--- config.mk ---
export PLATFORM = asap7
export DESIGN_NAME = router_bypass_ctrl
export DESIGN_NICKNAME = d
export VERILOG_FILES = /design/src/rtl/router_ctrl_pkg.sv /design/src/rtl/vc_occ_counter.sv /design/src/rtl/router_bypass_ctrl.sv
export SDC_FILE = /design/constraint.sdc
export NUM_CORES = 1
export LEC_CHECK = 0
export BUFFER_PORTS_ARGS = -buffer_cell BUFx2_ASAP7_75t_R
export CAP_MARGIN = 10
export CORE_UTILIZATION = 42
export CORNER = BC
export CTS_CLUSTER_DIAMETER = 15
export DETAILED_ROUTE_END_ITERATION = 8
export RECOVER_POWER = 25
export SETUP_SLACK_MARGIN = 40.0
export SYNTH_ARGS = -nofsm -noshare
export SYNTH_HDL_FRONTEND = slang
export SYNTH_HIERARCHICAL = 1
export SYNTH_MINIMUM_KEEP_SIZE = 0
export SYNTH_SLANG_ARGS = --single-unit
--- constraint.sdc ---
# times in ps, capacitances in fF
create_clock -name clk -period 266 [get_ports clk]
set_clock_uncertainty 20 [all_clocks]
set_input_delay 53.2 -clock clk [delete_from_list [all_inputs] [get_ports clk]]
set_output_delay 53.2 -clock clk [all_outputs]
set_load 1 [all_outputs]
--- src/rtl/router_ctrl_pkg.sv ---
// Shared types and defaults for the router bypass controller and its
// per-VC occupancy counters.
package router_ctrl_pkg;

  typedef enum logic [2:0] {
    RUN       = 3'd0,
    DRAIN     = 3'd1,
    ENTER     = 3'd2,
    BYPASS    = 3'd3,
    EXIT_WAIT = 3'd4,
    LEAVE     = 3'd5
  } ctrlState_e;

  localparam int DEF_NUM_PORTS     = 5;
  localparam int DEF_NUM_VCS       = 2;
  localparam int DEF_VC_W          = 1;
  localparam int DEF_BUF_DEPTH     = 4;
  localparam int DEF_QUIET_CYCLES  = 8;
  localparam int DEF_SETTLE_CYCLES = 2;
  localparam int DEF_DRAIN_TIMEOUT = 1024;

  // Bits needed to count 0..depth inclusive.
  function automatic int occWidth(input int depth);
    return $clog2(depth + 1);
  endfunction

endpackage

--- src/rtl/vc_occ_counter.sv ---
// Saturating up/down occupancy counter for one (port, VC) input buffer.
// err flags an attempted underflow or overflow in the current cycle.
module vc_occ_counter
  import router_ctrl_pkg::*;
#(
  parameter int DEPTH = DEF_BUF_DEPTH,
  parameter int W     = occWidth(DEF_BUF_DEPTH)
) (
  input  logic         clk,
  input  logic         reset,
  input  logic         clear,
  input  logic         inc,
  input  logic         dec,
  output logic [W-1:0] count,
  output logic         err
);

  logic atFull;
  logic atEmpty;

  assign atFull  = (count == W'(DEPTH));
  assign atEmpty = (count == '0);

  always_comb begin
    err = 1'b0;
    if (inc && !dec && atFull) err = 1'b1;
    if (dec && !inc && atEmpty) err = 1'b1;
  end

  // A simultaneous increment and decrement cancel out.
  always_ff @(posedge clk or negedge reset) begin
    if (!reset) begin
      count <= '0;
    end else if (clear) begin
      count <= '0;
    end else if (inc && !dec && !atFull) begin
      count <= count + 1'b1;
    end else if (dec && !inc && !atEmpty) begin
      count <= count - 1'b1;
    end
  end

endmodule

--- src/rtl/router_bypass_ctrl.sv ---
// Sequences a VC router between normal operation and registered bypass,
// entering only when the buffers are empty and the inputs have been quiet.
module router_bypass_ctrl
  import router_ctrl_pkg::*;
#(
  parameter int NUM_PORTS     = DEF_NUM_PORTS,
  parameter int NUM_VCS       = DEF_NUM_VCS,
  parameter int VC_W          = DEF_VC_W,
  parameter int BUF_DEPTH     = DEF_BUF_DEPTH,
  parameter int QUIET_CYCLES  = DEF_QUIET_CYCLES,
  parameter int SETTLE_CYCLES = DEF_SETTLE_CYCLES,
  parameter int DRAIN_TIMEOUT = DEF_DRAIN_TIMEOUT
) (
  input  logic                         clk,
  input  logic                         reset,
  input  logic                         req_bypass,
  input  logic [NUM_PORTS-1:0]         in_flit_valid,
  input  logic [NUM_PORTS*VC_W-1:0]    in_flit_vc,
  input  logic [NUM_PORTS*NUM_VCS-1:0] in_credit_grant,
  output logic                         bypass_o,
  output logic                         bypass_ack,
  output logic                         drain_abort,
  output logic                         occ_err,
  output logic [2:0]                   state_o
);

  localparam int OCC_W = occWidth(BUF_DEPTH);
  localparam int QW    = $clog2(QUIET_CYCLES + 1);
  localparam int SW    = $clog2(SETTLE_CYCLES + 1);
  localparam int TW    = $clog2(DRAIN_TIMEOUT + 1);
  localparam int NCNT  = NUM_PORTS * NUM_VCS;

  ctrlState_e    state;
  logic [QW-1:0] quietCnt;
  logic [SW-1:0] settleCnt;
  logic [TW-1:0] drainCnt;
  logic [NCNT-1:0] cntZero;
  logic [NCNT-1:0] cntErr;
  logic empty;
  logic idle;
  logic clearOcc;

  // Counters are frozen whenever the router is bypassed, and wiped in
  // EXIT_WAIT so the router restarts from a clean slate.
  for (genvar p = 0; p < NUM_PORTS; p++) begin : gPort
    for (genvar v = 0; v < NUM_VCS; v++) begin : gVc
      logic             incOcc;
      logic             decOcc;
      logic [OCC_W-1:0] occCount;

      assign incOcc = in_flit_valid[p] && (in_flit_vc[p*VC_W +: VC_W] == VC_W'(v)) && !bypass_o;
      assign decOcc = in_credit_grant[p*NUM_VCS + v] && !bypass_o;
      assign cntZero[p*NUM_VCS + v] = (occCount == '0);

      vc_occ_counter #(.DEPTH(BUF_DEPTH), .W(OCC_W)) uOcc (
        .clk   (clk),
        .reset (reset),
        .clear (clearOcc),
        .inc   (incOcc),
        .dec   (decOcc),
        .count (occCount),
        .err   (cntErr[p*NUM_VCS + v])
      );
    end
  end

  assign empty    = &cntZero;
  assign idle     = ~|in_flit_valid;
  assign clearOcc = (state == EXIT_WAIT);
  assign state_o  = state;

  always_ff @(posedge clk or negedge reset) begin
    if (!reset) occ_err <= 1'b0;
    else if (|cntErr) occ_err <= 1'b1;
  end

  // DRAIN checks the registered quiet count, giving 1 + QUIET_CYCLES latency;
  // EXIT_WAIT leaves on the QUIET_CYCLES-th consecutive idle cycle itself.
  always_ff @(posedge clk or negedge reset) begin
    if (!reset) begin
      state       <= RUN;
      quietCnt    <= '0;
      settleCnt   <= '0;
      drainCnt    <= '0;
      bypass_o    <= 1'b0;
      bypass_ack  <= 1'b0;
      drain_abort <= 1'b0;
    end else begin
      drain_abort <= 1'b0;
      unique case (state)
        RUN: begin
          bypass_o   <= 1'b0;
          bypass_ack <= 1'b0;
          if (req_bypass) begin
            state    <= DRAIN;
            quietCnt <= '0;
            drainCnt <= '0;
          end
        end
        DRAIN: begin
          if (!req_bypass) begin
            state <= RUN;
          end else if (quietCnt == QW'(QUIET_CYCLES)) begin
            state     <= ENTER;
            bypass_o  <= 1'b1;
            settleCnt <= '0;
          end else if (drainCnt == TW'(DRAIN_TIMEOUT - 1)) begin
            state       <= RUN;
            drain_abort <= 1'b1;
          end else begin
            drainCnt <= drainCnt + 1'b1;
            if (empty && idle) quietCnt <= quietCnt + 1'b1;
            else quietCnt <= '0;
          end
        end
        ENTER: begin
          if (settleCnt == SW'(SETTLE_CYCLES - 1)) begin
            state      <= BYPASS;
            bypass_ack <= 1'b1;
          end else begin
            settleCnt <= settleCnt + 1'b1;
          end
        end
        BYPASS: begin
          if (!req_bypass) begin
            state    <= EXIT_WAIT;
            quietCnt <= '0;
          end
        end
        EXIT_WAIT: begin
          if (req_bypass) begin
            state <= BYPASS;
          end else if (idle && quietCnt == QW'(QUIET_CYCLES - 1)) begin
            state     <= LEAVE;
            bypass_o  <= 1'b0;
            settleCnt <= '0;
          end else if (idle) begin
            quietCnt <= quietCnt + 1'b1;
          end else begin
            quietCnt <= '0;
          end
        end
        LEAVE: begin
          if (settleCnt == SW'(SETTLE_CYCLES - 1)) begin
            state      <= RUN;
            bypass_ack <= 1'b0;
          end else begin
            settleCnt <= settleCnt + 1'b1;
          end
        end
        default: begin
          state      <= RUN;
          bypass_o   <= 1'b0;
          bypass_ack <= 1'b0;
        end
      endcase
    end
  end

endmodule
==> results of run 1 <==
-- layer usage --
layer	routed length (um)	global-route usage, %	part of all wire (%)
M2	473	17.11	40
M3	614	15.81	52
M4	80	2.072	6.7
M5	22	1.670	1.8
M6	0	0	0
M7	0	0	0
-- through the flow --
step | total power [mW] | setup slack [ps] | hold WS (ps) | std cells
2_1_floorplan | 0.9291 | 31.69 | 16.30 | 526
3_3_place_gp | 1.011 | 23.79 | 25.24 | 643
3_5_place_dp | 1.014 | 22.53 | 26.97 | 643
4_1_cts | 1.230 | 40.53 | 9.193 | 665
5_1_grt | 1.281 | 36.78 | 8.802 | 669
6_report | 1.237 | 42.76 | 10.65 | 669
-- where the power goes --
part | leakage, nW | internal (mW) | total (mW) | switching (mW)
Clock | 0.605 | 0.0549 | 0.169 | 0.115
Combinational | 35.4 | 0.349 | 0.679 | 0.330
Sequential | 5.65 | 0.315 | 0.389 | 0.0736
-- layout make-up --
class                   instances  area (um2)
clock buffers                   5      0.5103
tie cells                      54       2.362
flip-flops and latches         54       20.47
repair buffers                 59       4.841
fillers                       772       67.39
inverters                      84       4.068
well taps                      86       2.508
clock inverters                 3      0.4957
multi-input cells             324       34.66
-- sequential cells by signal (all words and copies together) (netlist names) --
name / count
gPort.gVc.uOcc/count: 30
occ_err: 1
settleCnt: 2
bypass_o: 1
drain_abort: 1
state_o: 3
drainCnt: 11
quietCnt: 4
bypass_ack: 1
-- worst max-delay path: stages, from the launching register on --
cell	delay [ps]
DFFASRHQNx1	48
BUFx6f	23
AND3x4	27
INVx2	6
AND3x1	12
OA211x2	23
OR4x1	27
OR5x1	32
-- Yosys cell counts --
master       number
AO21x1           25
OAI21x1          13
AOI21x1          11
INVx1            64
INVx2            20
NOR3x1            1
OR4x2            10
OA211x2          23
XNOR2x2          10
NOR2x1           15
OR3x1            23
BUFx3             1
NAND2x1          15
AND5x2            1
OAI22x1           1
AND4x1            3
AO22x1            3
DFFASRHQNx1      54
OA21x2           35
OR3x2            21
OR5x1             5
AND2x2           12
TIEHIx1          11
XOR2x2           10
AND3x1           50
AO221x1           1
NAND2x2           1
BUFx6f            3
OR2x2             6
AND4x2           10
AO32x1            2
OR4x1            15
BUFx2             7
AO21x2            1
-- what timing repair did --
action | in CTS | in global routing
setup endpoints to repair | 30 | 16
resized for setup | 21 | 7
setup buffers | 14 | 3
endpoints found under the hold margin | 0 | 0
gates cloned | 0 | 1
pin swaps | 3 | 8
hold buffers | 0 | 0
-- worst max-delay path by stage --
| stage | endpoint | slack (ps) | cells after the start |
|---|---|---|---|
| 2_1_floorplan | state_o[0]$_DFFE_PN0P_ | 32 | 8 |
| 3_3_place_gp | drainCnt[2]$_DFFE_PN0P_ | 24 | 6 |
| 3_5_place_dp | quietCnt[2]$_DFFE_PN0P_ | 23 | 7 |
| 4_1_cts | quietCnt[2]$_DFFE_PN0P_ | 41 | 7 |
| 5_1_grt | occ_err$_DFFE_PN0P_ | 37 | 7 |
| 6_report | occ_err$_DFFE_PN0P_ | 43 | 7 |
-- cells by family after synthesis --
group,Yosys count
other,11
buffers and inverters,95
xor gates and xnor gates,20
AOI/OAI and AO/OA,115
DFF,54
and+or+nand+nor,188
==> flow_summary.toml, run 1 <==
[status]
status = "finished, final reports clean"

[critical_path]
startpoint_type = "register"
r2r_cells = 7
crit_type = "reg2reg"
endpoint_kind = "register"
rr_endpoint = "occ_err$_DFFE_PN0P_"
cp-startpoint = "bypass_o$_DFFE_PN0P_"
worstPathMaxFanout = 21
r2r_setup_slack_ps = 43
worstPathRequired_ps = 290
critPathArrivalTime_ps = 247
r2r-start = "bypass_o$_DFFE_PN0P_"

[sta]
final.setup.tns_ps = 0
hold_viol = 0
finalCritPeriodShare_pct = 83.92
period_needed_ps = 223.2
rsz0062_at_grt = "yes"
setup_viol = 0
worstMarginPinSlew_ps = 193.8
finalMaxSlewViolations = 0
fmax_ghz = 4.480
slew_headroom_pct = 39.44

[routing]
remaining_drc_errors = 0
via_count = 4625
ant_nets = 0
first_pass_iters = 3
drtIter0Drc = 122
viasPerCell = 6.913
wl_mm = 1.191
avgRoutedWirePerCell_um = 1.780

[power]
irDropWorstVdd_mv = 5.259
power.density_nw_per_um2 = 17700
power.static_leakage_nw = 41.66

[global_routing]
grt_pass1_vias = 4281
grt_usage_pct = 7.543
overflow = 0
grt_pass1_wl_mm = 1.936
grt_max_degree = 55

[synthesis]
yosys_register_bits = 54
yosys.area.top_type = "DFFASRHQNx1"
ys_seq_area_share_pct = 34.40
synth_fa_ha_area_share_pct = 0
syn_inst = 483
synth_comb_area_leader = "simple AND/OR/NAND/NOR gates"
synth_cell_type_count = 34
synth-warning-count = 42
synthSimpleGateAreaFrac_pct = 30.38
synth_compound_area_share_pct = 20.61
netlist_area_um2 = 59.50
netlist.area_leader.share_pct = 34.40
ys_top_cells_by_area = "DFFASRHQNx1, AND3x1, OA21x2"
avgSynthCellArea_um2 = 0.1232
synth_xor_area_share_pct = 5.391

[clock_tree]
htreeDepth = 2
clk_pin_slew_ps = 24
clock_latency_ps = 47
cts_buffer_depth = 2
numCtsBuffers = 5
cts_root_buffer = "BUFx4"
cts_tree = "built"
cts.sinks = 54

[final_layout]
drive_above_1_share_pct = 42.20
insertedDiodeCount = 0
final_area_um2 = 69.91
most-common-layout-cells = "INVx1, DFFASRHQNx1, TIEHIx1"
mostFrequentLayoutCell = "INVx1"
nets = 605
areaGrowthSynthToFinish_pct = 17.50
fin_util_pct = 50.92

[hold_path]
min_path_cells = 2
hold_end = "drain_abort$_DFF_PN0_"
min-delay-start = "req_bypass"
min_path_type = "in2reg"

[die]
rows = 43
dieArea_um2 = 193.3
die_x_um = 13.90
core_area_um2 = 137.3
initial_core_util_pct = 43.34
ios = 30
die_h_um = 13.90

[place]
dpl.hpwl_um = 856.7
routabilityCongestion = 0.5509
numPortBuffers = 29
place_area_um2 = 66.13

[job]
cap_violations = 0
Power figures use the tool's default switching activity.
==> inputs of run 2 (changes only) <==
clock period = 190 ps   (was 266 ps; I/O delays follow)
==> flow_summary.toml, run 2 (same netlist as run 1, synthesis figures left out) <==
[power]
internal_power_mw = 1.279
power.density_nw_per_um2 = 24550
finalPower_mw = 2.054
power.share.combinational_pct = 62.4
power.static_leakage_nw = 58.18
power_frac_seq_pct = 24.9
irDropWorstVdd_mv = 7.361
p_clk_share_pct = 12.8
net-switching-power_uw = 774.9
p_sw_share_pct = 37.74

[sta]
final.setup.tns_ps = -1065
worstMarginPinSlew_ps = 99.32
finalMaxSlewViolations = 0
setup_viol = 55
hold_ws_ps = 7.492
rsz0062_at_grt = "yes"
period_needed_ps = 222.6
slew_headroom_pct = 68.96
hold_viol = 0
setup_ws_ps = -32.59
finalCritPeriodShare_pct = 117.2
fmax_ghz = 4.493

[die]
rows = 43
die_h_um = 13.90
dieArea_um2 = 193.3
core_area_um2 = 137.3
die_x_um = 13.90
initial_core_util_pct = 43.34
ios = 30

[final_layout]
fin_cells = 803
largest_reg_flops = 30
most-common-layout-cells = "BUFx3, INVx1, DFFASRHQNx1, TIEHIx1, AND3x1"
final_area_um2 = 83.65
drive_above_1_share_pct = 54.11
fin_util_pct = 60.92
mostFrequentLayoutCell = "BUFx3"
largest_registers = "gPort.gVc.uOcc/count: 30 flops, drainCnt: 11 flops, quietCnt: 4 flops"
insertedDiodeCount = 0
regMostFlops = "gPort.gVc.uOcc/count"
areaGrowthSynthToFinish_pct = 40.58
nets = 739
fillers = 816

[place]
place_inst = 767
place_area_um2 = 79.15
dp_slack_ps = -39.59
dpl.hpwl_um = 995.6
numPortBuffers = 29
routabilityCongestion = 0.5591

[routing]
viasPerCell = 6.527
ant_nets = 0
via_count = 5241
first_pass_iters = 4
remaining_drc_errors = 0
wl_mm = 1.292
avgRoutedWirePerCell_um = 1.609
drtIter0Drc = 81

[global_routing]
overflow = 0
grt_max_degree = 31
grt_pass1_wl_mm = 2.138
grt_usage_pct = 8.362
grt_busiest_layer = "M2"
use_m4_pct = 2.154
m3_usage_pct = 16.88
grtUsagem2_pct = 19.80
grt_pass1_vias = 4771

[clock_tree]
numCtsBuffers = 5
cts.sinks = 54
clock_latency_ps = 46
htreeDepth = 2
clk_pin_slew_ps = 23
cts_root_buffer = "BUFx4"
cts_buffer_depth = 2
cts_tree = "built"

[critical_path]
worstPathMaxFanout = 14
crit_chain = "BUFx6f > BUFx3 > AND3x4 > INVx2 > OR3x2 > NAND2x1 > AND4x2"
worstPathRequired_ps = 203
startpoint_type = "register"
critPathArrivalTime_ps = 236
worst-path-buf-inv = 3
crit_type = "reg2reg"
cp_slowest_cell = "DFFASRHQNx1"
slowest_delay_ps = 51
critPathTopFamily = "simple AND/OR/NAND/NOR gates"
endpoint_kind = "register"

[hold_path]
min_path_type = "in2reg"

[status]
violations = "negative setup slack"
status = "finished with violations"

[job]
cap_violations = 0
==> run 2: power groups by stage <==
| stage | logic [mW] | registers [mW] | clock network, mW |
|---|---|---|---|
| 6_report | 1.28 | 0.510 | 0.262 |
| 5_1_grt | 1.34 | 0.517 | 0.281 |
| 4_1_cts | 1.25 | 0.511 | 0.268 |
| 3_5_place_dp | 1.18 | 0.522 | 0 |
| 3_3_place_gp | 1.17 | 0.521 | 0 |
| 2_1_floorplan | 0.761 | 0.554 | 0 |
==> run 2: what timing repair did <==
item	in CTS	in global routing
hold buffers	4	0
endpoints found under the hold margin	54	0
endpoints found under the setup margin	61	61
resized for setup	29	10
setup buffers	12	10
pin swaps	15	18
cloned	2	0
==> run 2: per-layer routing <==
metal	vias to the layer above	routed length [um]
M2	2870	523
M6	0	0
M4	32	102
M7	-	0
M1	2091	-
M3	248	638
M5	0	28
==> run 2: layout make-up <==
class / count / area [um2] / area share (%)
tie: 54 / 2.362 / 2.824
sequential: 54 / 20.47 / 24.47
inverter: 84 / 4.126 / 4.933
timing repair buffer: 194 / 17.77 / 21.25
clock inverter: 1 / 0.1021 / 0.1220
tap: 86 / 2.508 / 2.998
multi-input combinational: 323 / 35.44 / 42.37
clock buffer: 7 / 0.8602 / 1.028
==> run 2: final timing paths <==
check / slack (ps) / depth (start not counted) / end / from
setup reg to reg: -33 / 7 / gPort[2].gVc[0].uOcc/count[2]$_DFFE_PN0P_ / bypass_o$_DFFE_PN0P_
setup / recovery: -33 / 7 / gPort[2].gVc[0].uOcc/count[2]$_DFFE_PN0P_ / bypass_o$_DFFE_PN0P_
min in group asynchronous: 10 / 5 / drainCnt[3]$_DFFE_PN0P_ / reset
max in group asynchronous: 93 / 5 / gPort[0].gVc[0].uOcc/count[1]$_DFFE_PN0P_ / reset
hold reg to reg: 28 / 1 / bypass_ack$_DFFE_PN0P_ / settleCnt[1]$_DFFE_PN0P_
hold / removal: 7 / 3 / state_o[1]$_DFFE_PN0P_ / req_bypass
==> run 2: tightest hold or removal path, delay by kind of cell <==
kind | cells | cell delay [ps]
simple gates | 1 | 16
buf+inv | 1 | 18
compound gates | 1 | 15
==> inputs of run 3 (changes only) <==
RECOVER_POWER = unset   (was 25)
==> flow_summary.toml, run 3 (same netlist as run 1, synthesis figures left out) <==
[power]
internal_power_mw = 1.279
power_frac_seq_pct = 24.8
power.density_nw_per_um2 = 24540
net-switching-power_uw = 775.1
power.static_leakage_nw = 58.27
p_clk_share_pct = 12.8
irDropWorstVdd_mv = 7.361
finalPower_mw = 2.054
p_sw_share_pct = 37.73
power.share.combinational_pct = 62.4

[routing]
wl_m3_um = 640
wl_m4_um = 100
ant_nets = 0
wl_m2_um = 523
via_count = 5240
viasPerCell = 6.526
avgRoutedWirePerCell_um = 1.610
first_pass_iters = 4
wl_mm = 1.293
remaining_drc_errors = 0
drtIter0Drc = 81

[critical_path]
critPathArrivalTime_ps = 236
startpoint_type = "register"
cp_slowest_cell = "DFFASRHQNx1"
worst-path-buf-inv = 3
critPathTopFamily = "simple AND/OR/NAND/NOR gates"
cp-startpoint = "bypass_o$_DFFE_PN0P_"
rr_endpoint = "gPort[2].gVc[0].uOcc/count[2]$_DFFE_PN0P_"
crit_type = "reg2reg"
r2r_cells = 7
slowest_delay_ps = 51
r2r_setup_slack_ps = -33
r2r-start = "bypass_o$_DFFE_PN0P_"
endpoint_kind = "register"
worstPathRequired_ps = 203
crit_chain = "BUFx6f > BUFx3 > AND3x4 > INVx2 > OR3x2 > NAND2x1 > AND4x2"
worstPathMaxFanout = 14

[sta]
final.setup.tns_ps = -1065
worstMarginPinSlew_ps = 43.74
hold_viol = 0
finalCritPeriodShare_pct = 117.2
period_needed_ps = 222.6
slew_headroom_pct = 86.33
rsz0062_at_grt = "yes"
setup_ws_ps = -32.59
finalMaxSlewViolations = 0
fmax_ghz = 4.493
setup_viol = 55

[place]
dpl.hpwl_um = 995.6
place_area_um2 = 79.15
routabilityCongestion = 0.5591
numPortBuffers = 29

[hold_path]
min_path_cells = 3
min_path_type = "in2reg"
min-delay-start = "req_bypass"
hold_end = "state_o[1]$_DFFE_PN0P_"

[die]
rows = 43
initial_core_util_pct = 43.34
core_area_um2 = 137.3
dieArea_um2 = 193.3
die_x_um = 13.90
die_h_um = 13.90
ios = 30

[final_layout]
nets = 739
fin_util_pct = 60.97
most-common-layout-cells = "BUFx3, INVx1, DFFASRHQNx1, TIEHIx1, AND3x1"
fillers = 815
mostFrequentLayoutCell = "BUFx3"
drive_above_1_share_pct = 54.11
final_area_um2 = 83.72
largest_reg_flops = 30
areaGrowthSynthToFinish_pct = 40.70
largest_registers = "gPort.gVc.uOcc/count: 30 flops, drainCnt: 11 flops, quietCnt: 4 flops"
insertedDiodeCount = 0
regMostFlops = "gPort.gVc.uOcc/count"

[global_routing]
grt_pass1_wl_mm = 2.138
grt_max_degree = 31
grt_usage_pct = 8.362
overflow = 0
grt_pass1_vias = 4771

[clock_tree]
cts_root_buffer = "BUFx4"
clk_pin_slew_ps = 23
cts_tree = "built"
htreeDepth = 2
clock_latency_ps = 46
cts_buffer_depth = 2
numCtsBuffers = 5
cts.sinks = 54

[job]
cap_violations = 0

[status]
violations = "negative setup slack"
status = "finished with violations"
run 3: changes by cell type in the layout (fill, tap and decap cells not counted):
cell / previous run / this run
BUFx2: 29 / 28
BUFx6f: 21 / 22
run 3: final cells by class:
type	count	area [um2]	share of cell area [%]
timing repair buffer	194	17.85	21.32
sequential	54	20.47	24.45
inverter	84	4.126	4.929
clock buffer	7	0.8602	1.028
multi-input combinational	323	35.44	42.34
tie	54	2.362	2.821
clock inverter	1	0.1021	0.1219
tap	86	2.508	2.995
run 3: how the worst max path moves through the flow:
stage	slack, ps	endpoint	depth (start not counted)
after floorplan	-44	state_o[0]$_DFFE_PN0P_	8
after global placement	-36	quietCnt[2]$_DFFE_PN0P_	7
after detailed placement	-40	quietCnt[2]$_DFFE_PN0P_	7
after CTS	-32	occ_err$_DFFE_PN0P_	7
after global routing	-39	occ_err$_DFFE_PN0P_	8
final	-33	gPort[2].gVc[0].uOcc/count[2]$_DFFE_PN0P_	7
run 3: tightest hold or removal path, stage by stage:
cell and delay [ps]:
BUFx2 18, AND4x1 16, AO221x1 15
run 3: timing repair:
item / in CTS / in global routing
gates cloned: 2 / 0
endpoints found under the hold margin: 54 / 0
pin swaps: 15 / 18
setup buffers: 12 / 10
gates resized for setup: 29 / 10
hold buffers: 4 / 0
setup endpoints to repair: 61 / 61
run 3: through the flow:
step | hold slack [ps] | worst slack (ps) | std cells
floorplan | 1.097 | -44.28 | 526
global placement | 22.94 | -36.32 | 767
detailed placement | 23.30 | -39.59 | 767
CTS | 5.601 | -32.41 | 793
global route | 6.684 | -39.41 | 803
finish | 7.496 | -32.59 | 803
run 3: power groups by stage:
stage | clock, mW | sequential, mW | combinational, mW
after CTS | 0.268 | 0.511 | 1.25
after global placement | 0 | 0.521 | 1.17
final | 0.262 | 0.510 | 1.28
after global routing | 0.281 | 0.517 | 1.34
after detailed placement | 0 | 0.522 | 1.18
after floorplan | 0 | 0.554 | 0.761
run 3: routing by layer:
layer	track usage (%)	share of wire, %	up-vias
M1	-	-	2091
M6	0	0	0
M3	16.88	49	245
M2	19.80	40	2872
M7	0	0	-
M4	2.154	7.7	32
M5	1.905	2.2	0
